[config.mk]
export PLATFORM = asap7
export DESIGN_NAME = core_step_ctrl_flat
export DESIGN_NICKNAME = d
export VERILOG_FILES = /design/src/rtl/core_step_ctrl_if.sv /design/src/rtl/core_step_ctrl.sv /design/src/flat_wrapper.sv
export SDC_FILE = /design/constraint.sdc
export NUM_CORES = 1
export LEC_CHECK = 0
export ABC_AREA = 1
export BUFFER_PORTS_ARGS = -buffer_cell BUFx4_ASAP7_75t_R
export CAP_MARGIN = 10
export CORE_UTILIZATION = 63
export CORNER = TC
export DETAILED_ROUTE_END_ITERATION = 6
export GPL_ROUTABILITY_DRIVEN = 0
export PLACE_DENSITY = 0.88
export RECOVER_POWER = 100
export SLEW_MARGIN = 15
export SYNTH_ARGS = -nofsm -noshare
export SYNTH_HDL_FRONTEND = slang
export SYNTH_SLANG_ARGS = --single-unit
[constraint.sdc]
# times in ps, capacitances in fF
create_clock -name clk_i -period 1175 [get_ports clk_i]
set_clock_uncertainty 5 [all_clocks]
set_input_delay 117.5 -clock clk_i [delete_from_list [all_inputs] [get_ports clk_i]]
set_output_delay 117.5 -clock clk_i [all_outputs]
set_load 0.5 [all_outputs]
[src/rtl/core_step_ctrl_if.sv]
// Bus between the single-step/run controller and its environment: raw operator
// inputs, breakpoint match inputs, and the core enable / status outputs.
interface core_step_ctrl_if;
    logic        step_btn_i;
    logic        run_sw_i;
    logic        bp_en_i;
    logic [31:0] bp_addr_i;
    logic [31:0] instr_addr_i;
    logic        core_en_o;
    logic [1:0]  state_o;
    logic [15:0] step_cnt_o;

    modport master (
        output step_btn_i, run_sw_i, bp_en_i, bp_addr_i, instr_addr_i,
        input  core_en_o, state_o, step_cnt_o
    );

    modport slave (
        input  step_btn_i, run_sw_i, bp_en_i, bp_addr_i, instr_addr_i,
        output core_en_o, state_o, step_cnt_o
    );
endinterface

[src/rtl/core_step_ctrl.sv]
// Single-step / free-run / breakpoint controller producing one-cycle core enables
// from a debounced step button and run switch.
module core_step_ctrl #(
    parameter int DEBOUNCE_CYCLES = 1000000,
    parameter int RUN_DIV         = 50000000
) (
    input  logic              clk_i,
    input  logic              rst_i,
    core_step_ctrl_if.slave   bus
);
    localparam int NUM_IN = 2;  // lane 0 = step button, lane 1 = run switch
    localparam int DB_W   = $clog2(DEBOUNCE_CYCLES + 1);
    localparam int PS_W   = $clog2(RUN_DIV + 1);
    localparam logic [DB_W-1:0] DB_MAX = DB_W'(DEBOUNCE_CYCLES - 1);
    localparam logic [PS_W-1:0] PS_MAX = PS_W'(RUN_DIV - 1);

    typedef enum logic [1:0] {
        S_IDLE = 2'b00,
        S_STEP = 2'b01,
        S_RUN  = 2'b10,
        S_BRK  = 2'b11
    } state_t;

    logic [NUM_IN-1:0]           raw;
    logic [NUM_IN-1:0]           sync1;
    logic [NUM_IN-1:0]           sync2;
    logic [NUM_IN-1:0]           stable;
    logic [NUM_IN-1:0]           stable_d1;
    logic [NUM_IN-1:0][DB_W-1:0] db_cnt;

    state_t          state_q;
    state_t          state_d;
    logic [PS_W-1:0] presc_q;
    logic            first_q;
    logic            bp_hit_q;
    logic [15:0]     cnt_q;

    logic run_lvl;
    logic step_req;
    logic tick;
    logic core_en;

    assign raw = {bus.run_sw_i, bus.step_btn_i};

    // Synchronize, then require DEBOUNCE_CYCLES consecutive mismatches to flip.
    always_ff @(posedge clk_i or posedge rst_i) begin
        if (rst_i) begin
            sync1     <= '0;
            sync2     <= '0;
            stable    <= '0;
            stable_d1 <= '0;
            db_cnt    <= '0;
        end else begin
            sync1     <= raw;
            sync2     <= sync1;
            stable_d1 <= stable;
            for (int l = 0; l < NUM_IN; l++) begin
                if (sync2[l] == stable[l]) begin
                    db_cnt[l] <= '0;
                end else if (db_cnt[l] == DB_MAX) begin
                    stable[l] <= sync2[l];
                    db_cnt[l] <= '0;
                end else begin
                    db_cnt[l] <= db_cnt[l] + 1'b1;
                end
            end
        end
    end

    assign run_lvl  = stable[1];
    assign step_req = stable[0] & ~stable_d1[0];
    assign tick     = (state_q == S_RUN) && (presc_q == PS_MAX);

    // Enable is decoded only from flops so it cannot glitch on input activity.
    assign core_en = (state_q == S_STEP) ||
                     (tick && run_lvl && !(bp_hit_q && !first_q));

    always_comb begin
        state_d = state_q;
        case (state_q)
            S_IDLE: begin
                if (run_lvl)       state_d = S_RUN;
                else if (step_req) state_d = S_STEP;
            end
            S_STEP: state_d = S_IDLE;
            S_RUN: begin
                if (!run_lvl)                           state_d = S_IDLE;
                else if (tick && bp_hit_q && !first_q)  state_d = S_BRK;
            end
            S_BRK: begin
                if (!run_lvl)      state_d = S_IDLE;
                else if (step_req) state_d = S_STEP;
            end
            default: state_d = S_IDLE;
        endcase
    end

    always_ff @(posedge clk_i or posedge rst_i) begin
        if (rst_i) state_q <= S_IDLE;
        else       state_q <= state_d;
    end

    // Prescaler only runs while staying in RUN, so every entry starts from zero.
    always_ff @(posedge clk_i or posedge rst_i) begin
        if (rst_i) begin
            presc_q  <= '0;
            first_q  <= 1'b1;
            bp_hit_q <= 1'b0;
        end else begin
            bp_hit_q <= bus.bp_en_i && (bus.instr_addr_i == bus.bp_addr_i);
            if (state_q == S_RUN && state_d == S_RUN)
                presc_q <= tick ? '0 : presc_q + 1'b1;
            else
                presc_q <= '0;
            if (state_q != S_RUN) first_q <= 1'b1;
            else if (tick)        first_q <= 1'b0;
        end
    end

    always_ff @(posedge clk_i or posedge rst_i) begin
        if (rst_i)        cnt_q <= '0;
        else if (core_en) cnt_q <= cnt_q + 16'd1;
    end

    assign bus.core_en_o  = core_en;
    assign bus.state_o    = state_q;
    assign bus.step_cnt_o = cnt_q;
endmodule

[src/flat_wrapper.sv]
// flat-port wrapper written by rule: the top's interface ports become plain ports
module core_step_ctrl_flat 
#(
    parameter int DEBOUNCE_CYCLES = 1000000,
    parameter int RUN_DIV         = 50000000
)
  (clk_i, rst_i, bus_step_btn_i, bus_run_sw_i, bus_bp_en_i, bus_bp_addr_i, bus_instr_addr_i, bus_core_en_o, bus_state_o, bus_step_cnt_o);
  core_step_ctrl_if bus_i ();
  input  logic clk_i;
  input  logic rst_i;
  input wire logic [$bits(bus_i.step_btn_i)-1:0] bus_step_btn_i;
  input wire logic [$bits(bus_i.run_sw_i)-1:0] bus_run_sw_i;
  input wire logic [$bits(bus_i.bp_en_i)-1:0] bus_bp_en_i;
  input wire logic [$bits(bus_i.bp_addr_i)-1:0] bus_bp_addr_i;
  input wire logic [$bits(bus_i.instr_addr_i)-1:0] bus_instr_addr_i;
  output wire logic [$bits(bus_i.core_en_o)-1:0] bus_core_en_o;
  output wire logic [$bits(bus_i.state_o)-1:0] bus_state_o;
  output wire logic [$bits(bus_i.step_cnt_o)-1:0] bus_step_cnt_o;
  assign bus_i.step_btn_i = bus_step_btn_i;
  assign bus_i.run_sw_i = bus_run_sw_i;
  assign bus_i.bp_en_i = bus_bp_en_i;
  assign bus_i.bp_addr_i = bus_bp_addr_i;
  assign bus_i.instr_addr_i = bus_instr_addr_i;
  assign bus_core_en_o = bus_i.core_en_o;
  assign bus_state_o = bus_i.state_o;
  assign bus_step_cnt_o = bus_i.step_cnt_o;
  core_step_ctrl #(.DEBOUNCE_CYCLES(DEBOUNCE_CYCLES), .RUN_DIV(RUN_DIV)) u_core (.clk_i(clk_i), .rst_i(rst_i), .bus(bus_i));
endmodule
[asap7_excerpts/config.mk]
# From asap7/config.mk (excerpt)
# A value set with ?= is a default, which the design's own settings replace.
export DONT_USE_CELLS          = *x1p*_ASAP7* *xp*_ASAP7*
export DONT_USE_CELLS          += SDF* ICG*
export MIN_ROUTING_LAYER       ?= M2
export MIN_CLK_ROUTING_LAYER   ?= M4
export MAX_ROUTING_LAYER       ?= M7
[asap7_excerpts/tech.lef]
# From asap7/lef/asap7_tech_1x_201209.lef (excerpt)
LAYER M1
  TYPE ROUTING ;
  DIRECTION VERTICAL ;
  PITCH 0.036 ;
  WIDTH 0.018 ;
END M1
LAYER M2
  TYPE ROUTING ;
  DIRECTION HORIZONTAL ;
  WIDTH 0.018 ;
  PITCH 0.045 0.036 ;
END M2
LAYER M3
  TYPE ROUTING ;
  DIRECTION VERTICAL ;
  PITCH 0.036 ;
  WIDTH 0.018 ;
END M3
LAYER M4
  TYPE ROUTING ;
  DIRECTION HORIZONTAL ;
  PITCH 0.048 ;
  WIDTH 0.024 ;
END M4
LAYER M5
  TYPE ROUTING ;
  DIRECTION VERTICAL ;
  PITCH 0.048 ;
  WIDTH 0.024 ;
END M5
LAYER M6
  TYPE ROUTING ;
  DIRECTION HORIZONTAL ;
  PITCH 0.064 ;
  WIDTH 0.032 ;
END M6
LAYER M7
  TYPE ROUTING ;
  DIRECTION VERTICAL ;
  PITCH 0.064 ;
  WIDTH 0.032 ;
  TYPE ROUTING ;
  DIRECTION VERTICAL ;
END M7
# From asap7/lef/asap7sc7p5t_28_R_1x_220121a.lef (excerpt)
SITE asap7sc7p5t
  CLASS CORE ;
  SIZE 0.054 BY 0.270 ;
END asap7sc7p5t
[asap7_excerpts/setRC.tcl]
# From asap7/setRC.tcl (excerpt)
# kohm/um and fF/um, for estimates until the routed wires are extracted.
set_layer_rc -layer M2 -resistance 4.62311E-02 -capacitance 1.84542E-01
set_layer_rc -layer M3 -resistance 3.63251E-02 -capacitance 1.53955E-01
set_layer_rc -layer M4 -resistance 2.03083E-02 -capacitance 1.89434E-01
set_layer_rc -layer M5 -resistance 1.93005E-02 -capacitance 1.71593E-01
set_layer_rc -layer M6 -resistance 1.18619E-02 -capacitance 1.76146E-01
set_layer_rc -layer M7 -resistance 1.25311E-02 -capacitance 1.47030E-01
set_wire_rc -signal -resistance 3.23151E-02 -capacitance 1.73323E-01
set_wire_rc -clock -resistance 5.13971E-02 -capacitance 1.44549E-01
[asap7_excerpts/cells.lib]
/* Excerpt of the cell library that the flow read, with its values unchanged. Cells: for some kinds
   of gate, the type with the most instances after synthesis (run 1). It also covers part of the
   worst setup path after layout (run 1). Delay tables are given for some arcs of that path, cut to
   the rows and columns near its slews and loads. All files have the units and conditions of the
   first. Everything else is left out. */
/* asap7/lib/NLDM/asap7sc7p5t_AO_RVT_TT_nldm_211120.lib.gz */
library (asap7sc7p5t_AO_RVT_TT_nldm_211120) {
  delay_model : table_lookup;
  capacitive_load_unit (1,ff);
  leakage_power_unit : "1pW";
  time_unit : "1ps";
  voltage_unit : "1V";
  input_threshold_pct_fall : 50;
  input_threshold_pct_rise : 50;
  nom_temperature : 25;
  nom_voltage : 0.7;
  output_threshold_pct_fall : 50;
  output_threshold_pct_rise : 50;
  slew_lower_threshold_pct_fall : 10;
  slew_lower_threshold_pct_rise : 10;
  slew_upper_threshold_pct_fall : 90;
  slew_upper_threshold_pct_rise : 90;
  operating_conditions (PVT_0P7V_25C) {
    process : 1;
    temperature : 25;
    voltage : 0.7;
  }
  lu_table_template (delay_template_7x7_x1) {
    variable_1 : input_net_transition;
    variable_2 : total_output_net_capacitance;
  }
  cell (AOI21x1_ASAP7_75t_R) {
    area : 0.11664;
    pin (Y) {
      direction : output;
      function : "(!A1 * !B) + (!A2 * !B)";
      timing () {
        related_pin : "A2";
        timing_sense : negative_unate;
        timing_type : combinational;
        cell_rise (delay_template_7x7_x1) {
          index_1 ("10, 20, 40");
          index_2 ("0.36, 0.72");
          values ( \
            "10.205, 11.6247", \
            "12.4691, 14.1163", \
            "15.6743, 17.6764" \
          );
        }
      }
    }
    pin (A1) {
      direction : input;
      capacitance : 1.11252;
    }
    pin (A2) {
      direction : input;
      capacitance : 0.963289;
    }
    pin (B) {
      direction : input;
      capacitance : 1.13437;
    }
  }
}
/* asap7/lib/NLDM/asap7sc7p5t_INVBUF_RVT_TT_nldm_220122.lib.gz */
library (asap7sc7p5t_INVBUF_RVT_TT_nldm_211120) {
  lu_table_template (delay_template_7x7_x1) {
    variable_1 : input_net_transition;
    variable_2 : total_output_net_capacitance;
  }
  cell (BUFx2_ASAP7_75t_R) {
    area : 0.0729;
    pin (Y) {
      direction : output;
      function : "A";
      timing () {
        related_pin : "A";
        timing_sense : positive_unate;
        timing_type : combinational;
        cell_rise (delay_template_7x7_x1) {
          index_1 ("10, 20");
          index_2 ("23.04, 46.08, 92.16");
          values ( \
            "62.7182, 108.327, 199.436", \
            "65.9169, 111.526, 202.637" \
          );
        }
      }
    }
    pin (A) {
      direction : input;
      capacitance : 0.534279;
    }
  }
  cell (INVx1_ASAP7_75t_R) {
    area : 0.04374;
    leakage_power () {
      value : 51.1588;
    }
    pin (Y) {
      direction : output;
      function : "!A";
    }
    pin (A) {
      direction : input;
      capacitance : 0.619928;
    }
  }
}
/* asap7/lib/NLDM/asap7sc7p5t_SEQ_RVT_TT_nldm_220123.lib */
library (asap7sc7p5t_SEQ_RVT_TT_nldm_220123) {
  lu_table_template (delay_template_7x7) {
    variable_1 : input_net_transition;
    variable_2 : total_output_net_capacitance;
  }
  cell (DFFASRHQNx1_ASAP7_75t_R) {
    area : 0.37908;
    leakage_power () {
      value : 288.555;
    }
    pin (QN) {
      direction : output;
      function : "IQN";
      timing () {
        related_pin : "CLK";
        timing_sense : non_unate;
        timing_type : rising_edge;
        cell_rise (delay_template_7x7) {
          index_1 ("10, 20, 40");
          index_2 ("1.44, 2.88, 5.76, 11.52");
          values ( \
            "58.1956, 66.7304, 80.8384, 105.117", \
            "61.5683, 70.0939, 84.197, 108.496", \
            "67.1315, 75.668, 89.7751, 114.05" \
          );
        }
      }
    }
    pin (CLK) {
      direction : input;
      capacitance : 0.462899;
    }
    pin (D) {
      direction : input;
      capacitance : 0.561679;
    }
    pin (RESETN) {
      direction : input;
      capacitance : 0.73979;
    }
    pin (SETN) {
      direction : input;
      capacitance : 1.07945;
    }
    ff (IQN,IQNN) {
      clear : "!SETN";
      clocked_on : "CLK";
      next_state : "!D";
      preset : "!RESETN";
    }
  }
}
/* asap7/lib/NLDM/asap7sc7p5t_SIMPLE_RVT_TT_nldm_211120.lib.gz */
library (asap7sc7p5t_SIMPLE_RVT_TT_nldm_211120) {
  lu_table_template (delay_template_7x7_x1) {
    variable_1 : input_net_transition;
    variable_2 : total_output_net_capacitance;
  }
  cell (AND3x1_ASAP7_75t_R) {
    area : 0.08748;
    leakage_power () {
      value : 100.76;
    }
    pin (Y) {
      direction : output;
      function : "(A * B * C)";
    }
    pin (A) {
      direction : input;
      capacitance : 0.589755;
    }
    pin (B) {
      direction : input;
      capacitance : 0.553015;
    }
    pin (C) {
      direction : input;
      capacitance : 0.55229;
    }
  }
  cell (NAND2x1_ASAP7_75t_R) {
    area : 0.08748;
    leakage_power () {
      value : 91.2355;
    }
    pin (Y) {
      direction : output;
      function : "(!A) + (!B)";
    }
    pin (A) {
      direction : input;
      capacitance : 0.990183;
    }
    pin (B) {
      direction : input;
      capacitance : 0.990331;
    }
  }
  cell (NAND2x2_ASAP7_75t_R) {
    area : 0.1458;
    pin (Y) {
      direction : output;
      function : "(!A) + (!B)";
      timing () {
        related_pin : "A";
        timing_sense : negative_unate;
        timing_type : combinational;
        cell_rise (delay_template_7x7_x1) {
          index_1 ("10, 20, 40");
          index_2 ("1.44, 2.88, 5.76");
          values ( \
            "12.0015, 14.9962, 20.89", \
            "15.6461, 18.69, 24.5359", \
            "21.1904, 25.2834, 32.0861" \
          );
        }
      }
    }
    pin (A) {
      direction : input;
      capacitance : 1.92205;
    }
    pin (B) {
      direction : input;
      capacitance : 2.03952;
    }
  }
  cell (NOR2x1_ASAP7_75t_R) {
    area : 0.08748;
    leakage_power () {
      value : 82.0628;
    }
    pin (Y) {
      direction : output;
      function : "(!A * !B)";
    }
    pin (A) {
      direction : input;
      capacitance : 1.00136;
    }
    pin (B) {
      direction : input;
      capacitance : 1.01718;
    }
  }
  cell (NOR2x2_ASAP7_75t_R) {
    area : 0.1458;
    pin (Y) {
      direction : output;
      function : "(!A * !B)";
      timing () {
        related_pin : "B";
        timing_sense : negative_unate;
        timing_type : combinational;
        cell_fall (delay_template_7x7_x1) {
          index_1 ("20, 40, 80");
          index_2 ("1.44, 2.88, 5.76");
          values ( \
            "11.8038, 14.945, 20.0166", \
            "15.4181, 19.7415, 26.3428", \
            "20.3562, 26.1443, 35.2838" \
          );
        }
      }
    }
    pin (A) {
      direction : input;
      capacitance : 1.93079;
    }
    pin (B) {
      direction : input;
      capacitance : 2.05083;
    }
  }
}
### The excerpt's cells in the synthesized netlist (run 1)

Instances and area:

| cell | count | total area (um^2) |
|---|---|---|
| INVx1 | 95 | 4.155 |
| DFFASRHQNx1 | 93 | 35.254 |
| NAND2x1 | 81 | 7.086 |
| NOR2x1 | 64 | 5.599 |
| AND3x1 | 50 | 4.374 |
| AOI21x1 | 21 | 2.449 |
| NOR2x2 | 8 | 1.166 |
| NAND2x2 | 4 | 0.583 |
| BUFx2 | 3 | 0.219 |
| other types (30) | 202 | 25.267 |
| total | 621 | 86.153 |

### Slew, load and delay along the final worst setup path (run 1)

Loads are pin plus wire capacitance. Wire resistance can move a delay away from a plain table lookup.

| launch | value |
|---|---|
| path type | reg2out |
| clock arrival at the launching flip-flop | 66.5 ps |

Arcs:

| cell | arc | edge in and out | wire delay to the input (ps) | input slew (ps) | fanout | output load (fF) | cell delay (ps) |
|---|---|---|---|---|---|---|---|
| DFFASRHQNx1 | CLK -> QN | rise -> rise | 0.0 | 28.9 | 3 | 3.92 | 77.5 |
| NOR2x2 | B -> Y | rise -> fall | 0.3 | 49.4 | 4 | 2.95 | 21.4 |
| AND2x2 | A -> Y | fall -> fall | 0.2 | 22.3 | 7 | 5.30 | 33.5 |
| INVx1 | A -> Y | fall -> rise | 0.4 | 23.5 | 2 | 2.96 | 22.6 |
| NOR2x2 | B -> Y | rise -> fall | 0.3 | 31.2 | 1 | 1.95 | 15.1 |
| NAND2x2 | A -> Y | fall -> rise | 0.2 | 16.7 | 1 | 1.11 | 13.8 |
| NOR2x1 | B -> Y | rise -> fall | 0.1 | 13.4 | 4 | 3.91 | 20.7 |
| AOI21x1 | A2 -> Y | fall -> rise | 0.5 | 34.2 | 1 | 0.57 | 15.9 |
| BUFx2 | A -> Y | rise -> rise | 0.0 | 16.5 | 32 | 39.33 | 89.9 |
| INVx1 | A -> Y | rise -> fall | 12.0 | 195.0 | 1 | 0.60 | 22.3 |
| BUFx4 | A -> Y | fall -> fall | 0.0 | 31.0 | 1 | 0.64 | 32.7 |

| end of the path | value |
|---|---|
| data arrival time | 445.9 ps |
| data required time | 1052.5 ps |
| slack | 606.6 ps |

==> results.sh, run 1 <==
export IMPL_vias_per_cell=6.498
export IMPL_place_hpwl_um=1189
export IMPL_cts_resized=0
export IMPL_grt_max_degree=62
export IMPL_pin_count=88
export IMPL_antenna_left=0
export IMPL_synthArstFlopShare_pct=100.0
export IMPL_ys_top_cells_by_count="95 x INVx1, 93 x DFFASRHQNx1, 81 x NAND2x1"
export IMPL_finalSetupViolCount=0
export IMPL_hold_buffers=0
export IMPL_cts_setup_buffers=0
export IMPL_whs_ps=40.77
export IMPL_synth_most_common_cell="INVx1"
export IMPL_finalMaxSlewViolations=0
export IMPL_critPathCaptureType="output pin"
export IMPL_clk_path_buf_depth=2
export IMPL_area_delta_synth_final_pct=18.51
export IMPL_nNetsFinal=874
export IMPL_synth_ff_type="DFFASRHQNx1"
export IMPL_clock_latency_ps=69
export IMPL_finalWorstPathRequiredPeriod_ps=568.4
export IMPL_postSynthAreaPerCell_um2=0.1387
export IMPL_grt_ovfl_total=0
export IMPL_rsz0062_at_grt="false"
export IMPL_ys_warn_count=1
export IMPL_synth_top_area_share_pct=40.92
export IMPL_num_rows=43
export IMPL_clkTransAtPathRegs_ps=31
export IMPL_via_count=5822
export IMPL_dp_cells=880
export IMPL_h_tree_depth=3
export IMPL_clock_fmax_mhz=1759
export IMPL_syn_area_um2=86.15
export IMPL_cts_tree="done"
export IMPL_fp_dieW_um=13.69
export IMPL_setup_tns_ps=0
export IMPL_drive_above_1_share_pct=24.32
export IMPL_relSlewSlack_pct=14.54
export IMPL_status="finished clean"
export IMPL_hold_viol_final=0
export IMPL_diodes=0
export IMPL_power_density_mw_per_mm2=1257
export IMPL_port_buffers=87
export IMPL_regArea_um2=35.25
export IMPL_first_iter_violations=153
export IMPL_power_mw=0.1283
export IMPL_multi_input_area_um2=44.50
export IMPL_criticalPathCategory="reg -> out"
export IMPL_drtPass1Iterations=4
export IMPL_seq_area_frac_synth_pct=40.92
export IMPL_fin_cells=896
export IMPL_cp_start_kind="flop"
export IMPL_syn_inst=621
export IMPL_cts_buffers=9
export IMPL_netlist_cell_type_count=39
export IMPL_required_ps=1053
export IMPL_nFillCells=708
export IMPL_max_slew_worst_pin_slew_ps=273.5
export IMPL_core_area_um2=135.4
export IMPL_cp_max_fo=32
export IMPL_p_leak_nw=72.81
export IMPL_chipHeight_um=13.69
export IMPL_ir_drop_mv=0.6318
export IMPL_period_share_pct=48.37
export IMPL_wl_m3_um=776
export IMPL_wirelength_um=1489
export IMPL_drt_wirelength_per_cell_um=1.662
export IMPL_hold_path_class="reg -> reg"
export IMPL_grt_pass1_wl_um=2487
export IMPL_cts_sinks=93
export IMPL_wl_m4_um=122
export IMPL_grt_pass1_vias=5718
export IMPL_cap_violations=0
export IMPL_drc_errors=0
export IMPL_wl_m2_um=481
export IMPL_start_util_pct=63.62
export IMPL_synthTopCellsByArea="DFFASRHQNx1 41%, NAND2x1 8.2%, NOR2x1 6.5%"
export IMPL_yosysTopAreaCell="DFFASRHQNx1"
export IMPL_grtUsageTotal_pct=9.872
export IMPL_cts_root_buf="BUFx4"
export IMPL_cp_arrival_ps=446
export IMPL_dieArea_um2=187.5
export IMPL_ys_seq_elements=93
report_power, final:
| part | switching (mW) | internal (mW) |
|---|---|---|
| Combinational | 0.00931 | 0.00949 |
| Clock | 0.0355 | 0.0208 |
| Sequential | 0.000550 | 0.0526 |
| Total | 0.0454 | 0.0829 |
kinds of logic after synthesis:
family | synth area share, %
other cells | 0.05077
compound gates | 12.13
buf+inv | 6.820
simple gates | 33.37
flops | 40.92
xor+xnor | 6.702
stage by stage:
step                setup slack [ps]  util (%)  area (um^2)
finish                         606.6     75.40        102.1
global route                   587.9     75.40        102.1
CTS                            654.7     75.97        102.9
detailed placement             734.3     74.52        100.9
global placement               737.0     74.52        100.9
floorplan                      697.6         -        90.18
final timing paths:
check,slack (ps),to,cells past startpoint,from
worst min-delay path,41,u_core.sync2[0],1,u_core.sync1[0]
min in group asynchronous,117,u_core.db_cnt[1],2,rst_i
worst max-delay path,607,bus_core_en_o,10,u_core.presc_q[0]
worst min register to register,41,u_core.sync2[0],1,u_core.sync1[0]
worst max register to register,767,u_core.presc_q[18],7,u_core.presc_q[21]
max in group asynchronous,779,u_core.first_q,3,rst_i
layer usage:
metal / part of all wire, % / global-route usage (%)
M7: 0 / 0
M6: 0 / 0
M5: 7.3 / 4.866
M4: 8.2 / 2.726
M3: 52 / 20.82
M2: 32 / 20.00
placed cells by master (no fill, tap or decap), drive strengths merged, types with 2 or more instances in the layout:
cell and instances:
AND2 24, AND3 56, AND4 13, AO21 12, AO22 11, AOI21 21
AOI211 2, BUF 99, DFFASRHQN 93, INV 113, NAND2 85, NAND3 17
NOR2 72, NOR3 5, OA21 8, OA22 4, OAI21 23, OAI22 4
OR2 2, OR3 8, OR4 5, TIEHI 93, XNOR2 15, XOR2 21
layout make-up:
| cell class | instances | area share (%) |
|---|---|---|
| tie cells | 93 | 3.984 |
| multi-input cells | 411 | 43.58 |
| inverters | 108 | 4.684 |
| well taps | 86 | 2.456 |
| flip-flops and latches | 93 | 34.53 |
| repair buffers | 89 | 8.839 |
| clock inverters | 6 | 0.8282 |
| clock buffers | 10 | 1.100 |
worst max-delay path: stages (launching register included):
cell	delay, ps
DFFASRHQNx1	78
NOR2x2	21
AND2x2	34
INVx1	23
NOR2x2	15
NAND2x2	14
NOR2x1	21
AOI21x1	16
BUFx2	90
INVx1	22
BUFx4	33
registers in the layout (all words and copies together), names as in the netlist:
| register | count |
|---|---|
| u_core.db_cnt | 40 |
| u_core.presc_q | 26 |
| u_core.bp_hit_q | 1 |
| u_core.bus.state_o | 2 |
| u_core.first_q | 1 |
| u_core.stable | 2 |
| u_core.stable_d1 | 1 |
| u_core.sync1 | 2 |
| u_core.sync2 | 2 |
| u_core.bus.step_cnt_o | 16 |
(Power assumes the default switching activity.)
==> run 2, diff against run 1 <==
--- a/config.mk
+++ b/config.mk
@@ -8,11 +8,11 @@
 export ABC_AREA = 1
 export BUFFER_PORTS_ARGS = -buffer_cell BUFx4_ASAP7_75t_R
 export CAP_MARGIN = 10
-export CORE_UTILIZATION = 63
+export CORE_UTILIZATION = 53
 export CORNER = TC
 export DETAILED_ROUTE_END_ITERATION = 6
 export GPL_ROUTABILITY_DRIVEN = 0
-export PLACE_DENSITY = 0.88
+export PLACE_DENSITY = 0.8
 export RECOVER_POWER = 100
 export SLEW_MARGIN = 15
 export SYNTH_ARGS = -nofsm -noshare
==> constraint.sdc (replaced) <==
# times in ps, capacitances in fF
create_clock -name clk_i -period 490 [get_ports clk_i]
set_clock_uncertainty 5 [all_clocks]
set_input_delay 49 -clock clk_i [delete_from_list [all_inputs] [get_ports clk_i]]
set_output_delay 49 -clock clk_i [all_outputs]
set_load 0.5 [all_outputs]
==> results.sh, run 2 (synthesis results as in run 1) <==
export IMPL_mostFrequentLayoutCells="107 x INVx1, 96 x BUFx4, 93 x DFFASRHQNx1, 93 x TIEHIx1, 81 x NAND2x1"
export IMPL_finalMaxSlewViolations=68
export IMPL_p_seq_share_pct=40.7
export IMPL_largest_reg_flops=40
export IMPL_cp_common_cell="NOR2x2"
export IMPL_first_iter_violations=114
export IMPL_cp_arrival_ps=436
export IMPL_wirelength_um=1499
export IMPL_wl_m3_um=755
export IMPL_clk_path_buf_depth=2
export IMPL_min_path_cells=3
export IMPL_cts_sinks=93
export IMPL_start_util_pct=54.66
export IMPL_via_count=5815
export IMPL_nFillCells=862
export IMPL_combPwrFrac_pct=14.5
export IMPL_grtUsageTotal_pct=8.718
export IMPL_clkTransAtPathRegs_ps=27
export IMPL_power_density_mw_per_mm2=3059
export IMPL_fin_util_pct=65.08
export IMPL_cts_tree="done"
export IMPL_final_common_cell="INVx1"
export IMPL_finalWorstPathRequiredPeriod_ps=396.1
export IMPL_fin_cells=907
export IMPL_diodes=0
export IMPL_relSlewSlack_pct=-78.29
export IMPL_cp_cell_sequence="NOR2x2 > AND2x2 > INVx1 > NOR2x2 > NAND2x2 > NOR2x1 > AOI21x1 > BUFx2 > NAND2x1 > OAI21x1"
export IMPL_p_clk_share_pct=44.8
export IMPL_hold_path_end="u_core.sync1[1]"
export IMPL_cts_root_buf="BUFx4"
export IMPL_timing_final_ws_setup_ps=93.93
export IMPL_h_tree_depth=3
export IMPL_hold_buffers=4
export IMPL_critPathMaxStageDelay_ps=95
export IMPL_drive_above_1_share_pct=24.79
export IMPL_port_buffers=87
export IMPL_p_sw_share_pct=30.87
export IMPL_vias_per_cell=6.411
export IMPL_nNetsFinal=879
export IMPL_pin_count=88
export IMPL_max_slew_worst_pin_slew_ps=570.5
export IMPL_chipHeight_um=14.75
export IMPL_dp_cells=887
export IMPL_place_ws_ps=145.6
export IMPL_hold_path_class="in -> reg"
export IMPL_r2r_end="u_core.bus.step_cnt_o[14]"
export IMPL_ir_drop_mv=1.274
export IMPL_setup_tns_ps=0
export IMPL_regMostFlops="u_core.db_cnt"
export IMPL_drtPass1Iterations=4
export IMPL_rr_startpoint="u_core.presc_q[0]"
export IMPL_antenna_left=0
export IMPL_hold_viol_final=0
export IMPL_cts_buffers=9
export IMPL_cap_violations=1
export IMPL_core_area_um2=157.6
export IMPL_cp_start_kind="flop"
export IMPL_reg2reg_depth=10
export IMPL_fp_dieW_um=14.75
export IMPL_grt_pass1_wl_um=2483
export IMPL_p_leak_nw=73.41
export IMPL_final_area_um2=102.6
export IMPL_criticalPathCategory="reg -> reg"
export IMPL_wl_m4_um=142
export IMPL_num_rows=46
export IMPL_required_ps=530
export IMPL_grt_pass1_vias=5689
export IMPL_dpl_instance_area_um2=101.2
export IMPL_drt_wirelength_per_cell_um=1.653
export IMPL_power_mw=0.3138
export IMPL_p_switching_mw=0.09686
export IMPL_violations="max-capacitance violations, max-slew violations"
export IMPL_rrSetupSlack_ps=94
export IMPL_internal_power_mw=0.2169
export IMPL_whs_ps=16.32
export IMPL_area_delta_synth_final_pct=19.06
export IMPL_finalSetupViolCount=0
export IMPL_slowest_stage="BUFx2"
export IMPL_place_hpwl_um=1209
export IMPL_clock_fmax_mhz=2525
export IMPL_clock_latency_ps=66
export IMPL_grt_ovfl_total=0
export IMPL_cts_setup_buffers=0
export IMPL_wl_m2_um=546
export IMPL_status="finished with violations"
export IMPL_drc_errors=0
export IMPL_cp_max_fo=31
export IMPL_dieArea_um2=217.5
export IMPL_critPathCaptureType="flop"
export IMPL_rsz0062_at_grt="false"
export IMPL_period_share_pct=80.83
export IMPL_grt_max_degree=68
export IMPL_cts_resized=0
export IMPL_hold_path_startpoint="bus_run_sw_i"
[run 2: final cells by class]
type	instances	area (um^2)	share of cell area, %
tap	92	2.683	2.616
timing repair buffer	94	9.390	9.154
inverter	108	4.782	4.662
clock inverter	2	0.1458	0.1421
sequential	93	35.25	34.37
multi-input combinational	411	44.50	43.38
clock buffer	14	1.750	1.706
tie	93	4.068	3.966
[run 2: worst max path at each step]
stage | depth (start not counted) | startpoint | end | slack (ps)
2_1_floorplan | 1 | rst_i | u_core.first_q | 81
3_3_place_gp | 9 | u_core.bus.state_o[0] | u_core.bus.step_cnt_o[15] | 158
3_5_place_dp | 9 | u_core.bus.state_o[0] | u_core.bus.step_cnt_o[13] | 146
4_1_cts | 8 | u_core.bus.state_o[0] | bus_core_en_o | 117
5_1_grt | 10 | u_core.presc_q[0] | u_core.bus.step_cnt_o[11] | 78
6_report | 10 | u_core.presc_q[0] | u_core.bus.step_cnt_o[14] | 94
[run 2: worst max-delay path: cells and delay by family, from the launching register on]
kind	cells	cell delay [ps]
AND/OR/NAND/NOR	6	132
flip-flops	1	76
AO/OA/AOI/OAI	2	35
buffers and inverters	2	118
[run 2: metal layers]
metal | part of all wire [%] | track usage [%] | vias to the layer above
M1 | - | - | 2267
M2 | 36 | 18.82 | 3174
M3 | 50 | 17.92 | 321
M4 | 9.5 | 3.168 | 53
M5 | 3.6 | 2.703 | 0
M6 | 0 | 0 | 0
M7 | 0 | 0 | -
[run 2: power groups by stage]
stage / clock, mW / sequential, mW / combinational [mW]
floorplan: 0 / 0.132 / 0.0264
global placement: 0 / 0.132 / 0.0445
detailed placement: 0 / 0.132 / 0.0450
CTS: 0.142 / 0.128 / 0.0456
global route: 0.149 / 0.128 / 0.0481
finish: 0.141 / 0.128 / 0.0455
==> run 3, diff against run 2 <==
==> constraint.sdc (replaced) <==
# times in ps, capacitances in fF
create_clock -name clk_i -period 360 [get_ports clk_i]
set_clock_uncertainty 5 [all_clocks]
set_input_delay 36 -clock clk_i [delete_from_list [all_inputs] [get_ports clk_i]]
set_output_delay 36 -clock clk_i [all_outputs]
set_load 0.5 [all_outputs]
==> results.sh, run 3 (synthesis results as in run 1) <==
export IMPL_clk_path_buf_depth=2
export IMPL_diodes=0
export IMPL_regArea_um2=35.25
export IMPL_globalRoutem3Util_pct=17.93
export IMPL_port_buffers=87
export IMPL_violations="max-capacitance violations, max-slew violations"
export IMPL_first_iter_violations=129
export IMPL_cts_sinks=93
export IMPL_finalSetupViolCount=0
export IMPL_grt_max_degree=56
export IMPL_grt_pass1_vias=5736
export IMPL_timing_final_ws_setup_ps=16.03
export IMPL_via_count=5790
export IMPL_core_area_um2=157.6
export IMPL_grt_ovfl_total=0
export IMPL_finalMaxSlewViolations=56
export IMPL_power_mw=0.4155
export IMPL_slowest_stage="DFFASRHQNx1"
export IMPL_drtPass1Iterations=4
export IMPL_clock_latency_ps=66
export IMPL_num_rows=46
export IMPL_grt_pass1_wl_um=2508
export IMPL_p_leak_nw=76.01
export IMPL_criticalPathCategory="reg -> reg"
export IMPL_pin_count=88
export IMPL_antenna_left=0
export IMPL_status="finished with violations"
export IMPL_cts_buffers=9
export IMPL_period_share_pct=95.55
export IMPL_clock_fmax_mhz=2907
export IMPL_drt_wirelength_per_cell_um=1.613
export IMPL_mostFrequentLayoutCells="105 x INVx1, 96 x BUFx4, 93 x DFFASRHQNx1, 93 x TIEHIx1, 81 x NAND2x1"
export IMPL_power_density_mw_per_mm2=4003
export IMPL_hold_path_class="in -> reg"
export IMPL_grtUsageTotal_pct=8.743
export IMPL_nNetsFinal=892
export IMPL_p_switching_mw=0.1351
export IMPL_whs_ps=19.29
export IMPL_cts_tree="done"
export IMPL_internal_power_mw=0.2803
export IMPL_drive_above_1_share_pct=26.45
export IMPL_p_sw_share_pct=32.52
export IMPL_start_util_pct=54.66
export IMPL_p_clk_share_pct=43.2
export IMPL_wirelength_um=1484
export IMPL_clkTransAtPathRegs_ps=27
export IMPL_cp_max_fo=7
export IMPL_rsz0062_at_grt="false"
export IMPL_area_delta_synth_final_pct=20.48
export IMPL_cts_root_buf="BUFx4"
export IMPL_h_tree_depth=3
export IMPL_combPwrFrac_pct=15.0
export IMPL_use_m4_pct=3.280
export IMPL_cap_violations=1
export IMPL_multi_input_area_um2=44.73
export IMPL_cp_start_kind="flop"
export IMPL_place_ws_ps=44.31
export IMPL_largest_reg_flops=40
export IMPL_drc_errors=0
export IMPL_final_common_cell="INVx1"
export IMPL_relSlewSlack_pct=-51.43
export IMPL_setup_tns_ps=0
export IMPL_regMostFlops="u_core.db_cnt"
export IMPL_cp_cell_sequence="NOR2x1 > AND2x2 > NAND2x1 > NOR2x1 > NAND3x1 > INVx1 > NAND2x1 > NAND2x1 > NOR2x1"
export IMPL_critPathCaptureType="flop"
export IMPL_m2_usage_pct=18.77
export IMPL_chipHeight_um=14.75
export IMPL_vias_per_cell=6.293
export IMPL_max_slew_worst_pin_slew_ps=484.6
export IMPL_cp_arrival_ps=387
export IMPL_fp_dieW_um=14.75
export IMPL_ir_drop_mv=2.434
export IMPL_required_ps=403
export IMPL_place_hpwl_um=1203
export IMPL_critPathMaxStageDelay_ps=71
export IMPL_finalWorstPathRequiredPeriod_ps=344.0
export IMPL_grt_busiest_layer="M2"
export IMPL_nFillCells=812
export IMPL_p_seq_share_pct=41.8
export IMPL_dieArea_um2=217.5
export IMPL_hold_viol_final=0
-- run 3: through the flow --
stage | utilization, % | cells | cell area [um^2]
final | 65.86 | 920 | 103.8
after global routing | 65.86 | 920 | 103.8
after CTS | 66.15 | 917 | 104.3
after detailed placement | 64.41 | 889 | 101.5
after global placement | 64.41 | 889 | 101.5
after floorplan | - | 713 | 90.19
-- run 3: worst paths after layout --
kind | depth (start not counted) | end | startpoint | slack [ps]
max | 9 | u_core.db_cnt[17] | u_core.db_cnt[0] | 16
min | 5 | u_core.bp_hit_q | bus_bp_addr_i[15] | 19
max reg2reg | 9 | u_core.db_cnt[17] | u_core.db_cnt[0] | 16
min reg2reg | 1 | u_core.sync2[1] | u_core.sync1[1] | 43
max in group asynchronous | 3 | u_core.presc_q[10] | rst_i | 60
min in group asynchronous | 2 | u_core.bus.step_cnt_o[6] | rst_i | 83
-- run 3: timing repair --
item | CTS | global route
resized for setup | 0 | 1
setup endpoints to repair | 1 | 1
pin swaps | 1 | 0
hold buffers | 4 | 2
endpoints found under the hold margin | 2 | 2
setup buffers | 8 | 1
-- run 3: power by group through the flow --
stage                     sequential [mW]  clock [mW]  combinational (mW)
final                               0.174       0.179              0.0623
after global routing                0.174       0.192              0.0659
after CTS                           0.174       0.183              0.0622
after detailed placement            0.180           0              0.0614
after global placement              0.180           0              0.0608
after floorplan                     0.179           0              0.0360
-- run 3: worst max-delay path, delay by kind of cell, from the launching register on --
kind,cells,cell delay (ps)
simple gates,8,208
flops,1,71
buf+inv,1,38
-- run 3: metal layers --
metal | wire [um] | vias to the layer above
M1 | - | 2293
M2 | 534 | 3170
M3 | 751 | 284
M4 | 148 | 43
M5 | 50 | 0
M6 | 0 | 0
M7 | 0 | -
-- run 3: area by class of cell --
class,count,share of cell area [%]
inverters,108,4.650
multi-input cells,411,43.10
flip-flops and latches,93,33.97
clock buffers,12,1.349
clock inverters,4,0.3371
repair buffers,107,10.10
tie cells,93,3.919
well taps,92,2.585
